**src/rtl/mem_align_unit.sv**
```systemverilog
// Byte-addressed RV32 load/store front end for a word-only DataMemory: lane extraction,
// sub-word read-modify-write and word-boundary splitting. Optional macro: MISALIGN_TRAP_EN.
module mem_align_unit #(
  parameter int unsigned ADDR_W = 6,
  parameter int unsigned WIDTH  = 32
) (
  input  logic              clk,
  input  logic              rst_n,
  input  logic              req_valid,
  input  logic              req_read,
  input  logic              req_write,
  input  logic [ADDR_W+1:0] req_addr,
  input  logic [WIDTH-1:0]  req_wdata,
  input  logic [2:0]        req_funct3,
  output logic              stall,
  output logic              resp_valid,
  output logic [WIDTH-1:0]  resp_rdata,
  output logic [ADDR_W-1:0] mem_addr,
  output logic              mem_read,
  output logic              mem_write,
  output logic [WIDTH-1:0]  mem_wdata,
  output logic [2:0]        mem_funct3,
  input  logic [WIDTH-1:0]  mem_rdata,
  output logic              misalign_exc
);

  typedef enum logic [2:0] {StIdle, StRd0, StRd1, StWr0, StWr1, StDone} state_e;

  function automatic logic [2:0] size_of(input logic [2:0] f3);
    logic [2:0] sz;
    case (f3[1:0])
      2'b00:   sz = 3'd1;
      2'b01:   sz = 3'd2;
      default: sz = 3'd4;
    endcase
    return sz;
  endfunction

  function automatic logic crosses(input logic [1:0] off, input logic [2:0] sz);
    return ({2'b00, off} + {1'b0, sz}) > 4'd4;
  endfunction

  state_e state_q, state_d;

  logic [ADDR_W-1:0] word_q, word_inc;
  logic [1:0]        off_q;
  logic [2:0]        f3_q;
  logic              write_q;
  logic [WIDTH-1:0]  wdata_q;
  logic [WIDTH-1:0]  buf0_q, buf1_q, resp_rdata_q;

  logic              req_ok, accept, req_full_word, finish;
  logic [2:0]        req_size, cur_size;
  logic              cur_cross;

  logic [WIDTH-1:0]   buf0_d, buf1_d, lane, load_data;
  logic [2*WIDTH-1:0] stream, store_data, bit_mask, merged;
  logic [7:0]         byte_mask;

  assign req_ok        = req_valid && (req_read ^ req_write);
  assign accept        = (state_q == StIdle) && req_ok;
  assign req_size      = size_of(req_funct3);
  assign req_full_word = req_write && (req_size == 3'd4) && (req_addr[1:0] == 2'b00);
  assign cur_size      = size_of(f3_q);
  assign cur_cross     = crosses(off_q, cur_size);
  assign word_inc      = word_q + ADDR_W'(1);
  assign finish        = (state_q inside {StRd0, StRd1, StWr0, StWr1}) && (state_d == StDone);

`ifdef MISALIGN_TRAP_EN
  logic req_trap, exc_q;
  assign req_trap = ((req_size == 3'd2) && (req_addr[1:0] == 2'd3)) ||
                    ((req_size == 3'd4) && (req_addr[1:0] != 2'd0));
  assign misalign_exc = exc_q && (state_q == StDone);
`else
  assign misalign_exc = 1'b0;
`endif

  assign mem_funct3 = 3'b010;
  assign resp_rdata = resp_rdata_q;

  // State register
  always_ff @(posedge clk or negedge rst_n) begin
    if (!rst_n) begin
      state_q <= StIdle;
    end else begin
      state_q <= state_d;
    end
  end

  // Next-state logic
  always_comb begin
    state_d = state_q;
    unique case (state_q)
      StIdle: begin
        if (req_ok) begin
          // A full aligned word store overwrites every lane, so no read is needed.
          state_d = req_full_word ? StWr0 : StRd0;
`ifdef MISALIGN_TRAP_EN
          if (req_trap) state_d = StDone;
`endif
        end
      end
      StRd0:   state_d = cur_cross ? StRd1 : (write_q ? StWr0 : StDone);
      StRd1:   state_d = write_q ? StWr0 : StDone;
      StWr0:   state_d = cur_cross ? StWr1 : StDone;
      StWr1:   state_d = StDone;
      StDone:  state_d = StIdle;
      default: state_d = StIdle;
    endcase
  end

  // Output logic
  always_comb begin
    stall      = 1'b0;
    resp_valid = 1'b0;
    mem_read   = 1'b0;
    mem_write  = 1'b0;
    mem_addr   = '0;
    mem_wdata  = '0;
    unique case (state_q)
      StIdle: stall = req_ok;
      StRd0: begin
        stall    = 1'b1;
        mem_read = 1'b1;
        mem_addr = word_q;
      end
      StRd1: begin
        stall    = 1'b1;
        mem_read = 1'b1;
        mem_addr = word_inc;
      end
      StWr0: begin
        stall     = 1'b1;
        mem_write = 1'b1;
        mem_addr  = word_q;
        mem_wdata = merged[WIDTH-1:0];
      end
      StWr1: begin
        stall     = 1'b1;
        mem_write = 1'b1;
        mem_addr  = word_inc;
        mem_wdata = merged[2*WIDTH-1:WIDTH];
      end
      StDone:  resp_valid = 1'b1;
      default: ;
    endcase
  end

  // Load path sees the word being read this cycle so the result can register on entry to DONE.
  always_comb begin
    buf0_d = (state_q == StRd0) ? mem_rdata : buf0_q;
    buf1_d = (state_q == StRd1) ? mem_rdata : buf1_q;
    stream = {buf1_d, buf0_d};
    lane   = stream[{off_q, 3'b000} +: WIDTH];
    case (f3_q)
      3'b000:  load_data = {{24{lane[7]}}, lane[7:0]};
      3'b001:  load_data = {{16{lane[15]}}, lane[15:0]};
      3'b100:  load_data = {24'h0, lane[7:0]};
      3'b101:  load_data = {16'h0, lane[15:0]};
      default: load_data = lane;
    endcase
  end

  always_comb begin
    case (cur_size)
      3'd1:    byte_mask = 8'h01;
      3'd2:    byte_mask = 8'h03;
      default: byte_mask = 8'h0F;
    endcase
    byte_mask  = byte_mask << off_q;
    bit_mask   = '0;
    for (int i = 0; i < 8; i++) begin
      bit_mask[i*8 +: 8] = {8{byte_mask[i]}};
    end
    store_data = {{WIDTH{1'b0}}, wdata_q} << {off_q, 3'b000};
    merged     = ({buf1_q, buf0_q} & ~bit_mask) | (store_data & bit_mask);
  end

  always_ff @(posedge clk or negedge rst_n) begin
    if (!rst_n) begin
      word_q       <= '0;
      off_q        <= '0;
      f3_q         <= '0;
      write_q      <= 1'b0;
      wdata_q      <= '0;
      buf0_q       <= '0;
      buf1_q       <= '0;
      resp_rdata_q <= '0;
`ifdef MISALIGN_TRAP_EN
      exc_q        <= 1'b0;
`endif
    end else begin
      if (accept) begin
        word_q  <= req_addr[ADDR_W+1:2];
        off_q   <= req_addr[1:0];
        f3_q    <= req_funct3;
        write_q <= req_write;
        wdata_q <= req_wdata;
`ifdef MISALIGN_TRAP_EN
        exc_q   <= req_trap;
        if (req_trap) resp_rdata_q <= '0;
`endif
      end
      if (state_q == StRd0) buf0_q <= mem_rdata;
      if (state_q == StRd1) buf1_q <= mem_rdata;
      if (finish) resp_rdata_q <= write_q ? '0 : load_data;
    end
  end

endmodule

```
**config.mk**
```make
export PLATFORM = ihp-sg13g2
export DESIGN_NAME = mem_align_unit
export DESIGN_NICKNAME = d
export VERILOG_FILES = /design/src/rtl/mem_align_unit.sv
export SDC_FILE = /design/constraint.sdc
export NUM_CORES = 1
export LEC_CHECK = 0
export BUFFER_PORTS_ARGS = -buffer_cell sg13g2_buf_2
export CORE_MARGIN = 20
export CORE_UTILIZATION = 40
export DETAILED_ROUTE_END_ITERATION = 16
export GPL_TIMING_DRIVEN = 0
export PLACE_DENSITY = 0.73
export SLEW_MARGIN = 25
export SYNTH_ARGS = -nofsm -noshare
export SYNTH_HDL_FRONTEND = slang
export SYNTH_SLANG_ARGS = --single-unit
```
**constraint.sdc**
```tcl
create_clock -name clk -period 1.9 [get_ports clk]
set_input_delay 0.38 -clock clk [delete_from_list [all_inputs] [get_ports clk]]
set_output_delay 0.38 -clock clk [all_outputs]
set_load 0.03 [all_outputs]
```
; Word-level counts from Yosys, hierarchy flattened
; Cells that the tools add are included.
[op_classes]
n_shift = 3
addsub = 2
n_reduce_logical = 16
bitwise_logic = 5
mux = 19
n_lt_le_gt_ge = 1
n_eq_ne = 14
[ops]
columns = op, count
row1 = AND 64 bit, 2
row2 = one-hot mux 32 bit (4 select lines), 1
row3 = two-way mux 32 bit, 3
row4 = NOT 64 bit, 1
row5 = bitwise OR 64 bit, 1
row6 = one-hot mux 32 bit (2 select lines), 1
row7 = variable part select 64 x 6 -> 32 bit, 1
row8 = left shift 32 x 5 -> 64 bit, 1
row9 = == test 3 bit (second input constant), 6
row10 = one-hot mux 3 bit (5 select lines), 1
row11 = one-hot mux 3 bit (2 select lines), 2
row12 = one-hot mux 6 bit (2 select lines), 1
row13 = == test 3 x 1 -> 1 bit (second input constant), 3
row14 = == test 3 x 2 -> 1 bit (second input constant), 3
row15 = two-way mux 3 bit, 3
row16 = one-hot mux 4 bit (2 select lines), 1
row17 = OR reduction 2 bit, 4
row18 = left shift 8 x 2 -> 8 bit, 1
row19 = adder 6 x 1 -> 6 bit (second input constant), 1
row20 = logical NOT 2 bit, 3
row21 = logical NOT 3 bit, 2
row22 = logical AND 1 bit, 5
row23 = adder 2 x 3 -> 4 bit, 1
row24 = == test 2 x 1 -> 1 bit (second input constant), 2
row25 = other kinds (7), 10
[totals]
in_bits = 80
ff_bits = 143
out_inout_bits = 78
wordCells = 69

; Depth between registers and ports, before layout
[depth]
ltp_word = 10
mapped_depth = 10
depth_no_buf = 6

; Worst setup path after synthesis
; No wires, ideal clock.
[synth_path]
path_type = register -> output
start = reg word_q[2]
end = out mem_addr[5]
path_stages_with_launch = 8
t_arrival_ns = 1.108
setup_slack_ns = 0.412
path_buffers = 1
required_ns = 1.520
cell_sequence = dfrbpq_1 -> buf_1 -> nand4_1 -> inv_1 -> nand2_1 -> mux2_1 -> a22oi_1 -> o21ai_1
[synth_via]
elab_chain_len = 2
[synth_lines]
columns = item, line
row1 = from (decl), 45  ; logic [ADDR_W-1:0] word_q, word_inc;
row2 = from (signal assigned), 194  ; word_q <= req_addr[ADDR_W+1:2];
row3 = adder 6 x 1 -> 6 bit, 66  ; assign word_inc = word_q + ADDR_W'(1);
row4 = one-hot mux 6 bit (2 select lines), 120  ; unique case (state_q)
row5 = to (decl), 18  ; output logic [ADDR_W-1:0] mem_addr,
; No other way between the ends.

; Final worst setup path
[layout_path]
start = reg off_q[0]
end = out mem_wdata[21]
[layout_via]
elab_chain_len = 5
word_cells_on_any_way = 7
classes_between = shift: 2 / mux: 1 / bitwise: 4
[layout_lines]
columns = item, line
row1 = from (decl), 46  ; logic [1:0] off_q;
row2 = from (signal assigned), 195  ; off_q <= req_addr[1:0];
row3 = "parallel branches: the longest is 3 deep, another holds left shift 32 x 5 -> 64 bit", --
row4 = bitwise OR 64 bit (*), 176  ; merged = ({buf1_q, buf0_q} & ~bit_mask) | (store_data & bit_mask);
row5 = one-hot mux 32 bit (2 select lines) (*), 120
row6 = to (decl), 21  ; output logic [WIDTH-1:0] mem_wdata,
; Every way passes the cells marked *.

==> flow_summary.yaml <==
route:
  via_per_inst: 6.91
  wl_per_cell_um: 40.7
  dr.first_iter.drc_count: 619
  vias: 8075
  drt_wl_total_um: 47600
  drt-pass1-iter-count: 5
  drc: 0
  ant_nets: 0
critical_path:
  path_delay_family: "buffers and inverters"
  cp.required_ps: 1520
  arrival_ps: 1680
  cpPeakStageDelay_ps: 210
  cp-start-kind: "flop"
  critPathKind: "reg2out"
  rr_worst_depth: 15
  worstSetupStartpoint: "off_q[0]"
  cp_max_fo: 8
  crit_slowest_cell: "dfrbpq_2"
  reg2reg_slack_ps: 70
  cp.depth: 11
  crit_buf_inv: 7
  crit_path_cell_trace: "buf_16 > buf_16 > buf_1 > buf_1 > nor2_2 > a21oi_2 > buf_8 > mux2_1 > a22oi_1 > inv_1 > buf_8"
  end_kind: "output port"
  r2r-start: "off_q[0]"
layout:
  area_growth_pct: 41.6
  fin_nets: 1236
  drive_above_1_share: 0.333
  antenna_cells: 0
timing:
  fmax_mhz: 485
  tightest_slew_ps: 430
  holdWs_ps: 201
  finalCritPeriodShare: 1.08
  clock-skew-final_ps: 6.74
  rsz0062_at_grt: "true"
  drv_fanout: 1
  max_slew_margin: 0.828
  timing.final.crit_period_ps: 2060
  worst_slack_ps: -161
  timing.final.hold_violations: 0
  report.final.slew_viol_count: 0
  setup_violations: 32
logic_synthesis:
  syn_inst: 779
  synth_flop_cell: "dfrbpq_1"
  syn_area_mm2: 0.0153
  ys_warn_count: 1
  postSynthAreaPerCell_um2: 19.7
  synthTopCellsByArea: "dfrbpq_1, mux2_1, mux4_1, a22oi_1, nand2_1"
  yosysUniqueCellTypes: 33
  synth_seq_area_share: 0.457
  ys_ff_latch: 143
  yosys.area.top_type: "dfrbpq_1"
  synth_top_area_share: 0.457
grt:
  grt_max_degree: 17
  antenna_found_initial: 0
  grt_pass1_vias: 7974
  grt_overflow_total: 0
  grt_pass1_wl_um: 66000
  grt_usage: 0.110
cts:
  clkLatencyLatePin_ps: 370
  cts_buffers: 49
  tritoncts: "done"
  h-tree-depth: 5
  cts.clk_slew.worst_paths_ps: 30
  clock_path_buffers: 3
  cts_root_buf: "buf_8"
  hold_buffers: 0
  clock-sinks: 143
placed_design:
  gp_congestion: 0.544
  place_ws_ps: -592
  hpwl_um: 34500
  io_buffers: 153
min_path:
  hold_path_depth: 2
  hp-start: "req_wdata[14]"
  worstHoldPathType: "in2reg"
flow_run:
  drv_cap: 0
floorplan:
  dieHeight_um: 236
  num_rows: 51
  fp.dieArea_mm2: 0.0556
  initial_core_util: 0.407
  tapCellCount: 0
  coreArea_mm2: 0.0377
  die_w_um: 236
  ios: 158
run_status:
  violations: "max-fanout violations, negative setup slack"
  status: "complete, but fails checks"
power_and_ir_drop:
  powerDensity_mw_per_mm2: 986
  p_leak_uw: 1.23
  irDropWorstVdd_mv: 22.0
[worst paths after layout]
check	endpoint
setup / recovery	mem_wdata[21]
hold / removal	wdata_q[14]
setup reg to reg	resp_rdata[29]
hold reg to reg	resp_rdata[0]
max in group asynchronous	buf0_q[1]
min in group asynchronous	resp_rdata[15]
[cell families after synthesis]
logic type	after synthesis	share of synthesized area
DFF	143	0.457
buffers and inverters	122	0.0739
and+or+nand+nor	155	0.0852
xor gates and xnor gates	6	0.00568
AOI/OAI and AO/OA	153	0.101
muxes	198	0.276
other	2	0.000947
[registers in the layout, summed over array words and instances (netlist names)]
signal and flops:
word_q 6, buf0_q 32, buf1_q 32, wdata_q 32, write_q 1, off_q 2
state_q 3, resp_rdata 32, f3_q 3
[per-layer routing]
layer | GRT usage | wire length [um]
Metal2 | 0.263 | 22500
Metal3 | 0.176 | 21000
Metal4 | 0.00877 | 4100
Metal5 | 0 | 5
[layout by cell type (no fill, tap or decap), drive strengths merged, types with 14 or more instances in the layout]
| cell | synthesis | layout |
|---|---|---|
| nand2 | 65 | 65 |
| nand3 | 14 | 14 |
| mux2 | 167 | 167 |
| mux4 | 31 | 31 |
| nor2 | 22 | 22 |
| nand2b | 15 | 15 |
| dfrbpq | 143 | 143 |
| and2 | 19 | 19 |
| o21ai | 40 | 40 |
| a22oi | 71 | 71 |
| inv | 47 | 62 |
| buf | 75 | 448 |
| a21oi | 34 | 34 |
[where the power goes]
part / switching, uW / internal, uW / total, uW
clock network: 1160 / 2520 / 3680
logic: 4970 / 5880 / 10900
registers: 793 / 6080 / 6870
total: 6930 / 14500 / 21400
[metrics by stage]
step / power, uW / area [um^2] / util / std cells / setup TNS (ps)
global route: 22200 / 21700 / 0.576 / 1169 / -6430
finish: 21400 / 21700 / 0.576 / 1169 / -3380
global placement: 14500 / 16700 / 0.444 / 934 / -65560
detailed placement: 14900 / 17300 / 0.459 / 1012 / -14840
floorplan: 12300 / 15300 / - / 781 / 0
CTS: 20500 / 21100 / 0.561 / 1146 / -3260
[timing repair]
action	CTS	global route
pin swaps	49	57
setup buffers	72	39
gates resized for setup	238	73
setup endpoints to repair	63	64
gates cloned	0	0
[synth_stat cells (5+ instances only)]
| master | instances |
|---|---|
| nor2_1 | 19 |
| nand2_1 | 65 |
| o21ai_1 | 40 |
| nand2b_1 | 10 |
| buf_8 | 10 |
| buf_2 | 24 |
| inv_1 | 47 |
| and2_1 | 19 |
| mux2_2 | 13 |
| mux4_1 | 31 |
| nand3_1 | 14 |
| a21o_1 | 7 |
| a22oi_1 | 71 |
| mux2_1 | 154 |
| buf_1 | 28 |
| nor2b_1 | 6 |
| a21oi_1 | 33 |
| dfrbpq_1 | 143 |
| nand2b_2 | 5 |
| buf_4 | 12 |
[area by class of cell]
type,instances,area [um^2]
Clock buffer,49,1500
Buffer,66,1320
Tie cell,4,29.0
Sequential cell,143,7020
Clock inverter,15,81.6
Fill cell,1856,16000
Timing Repair Buffer,333,4140
Multi-Input combinational cell,512,7340
Inverter,47,278
No activity file was read; power rests on OpenSTA's default activity.
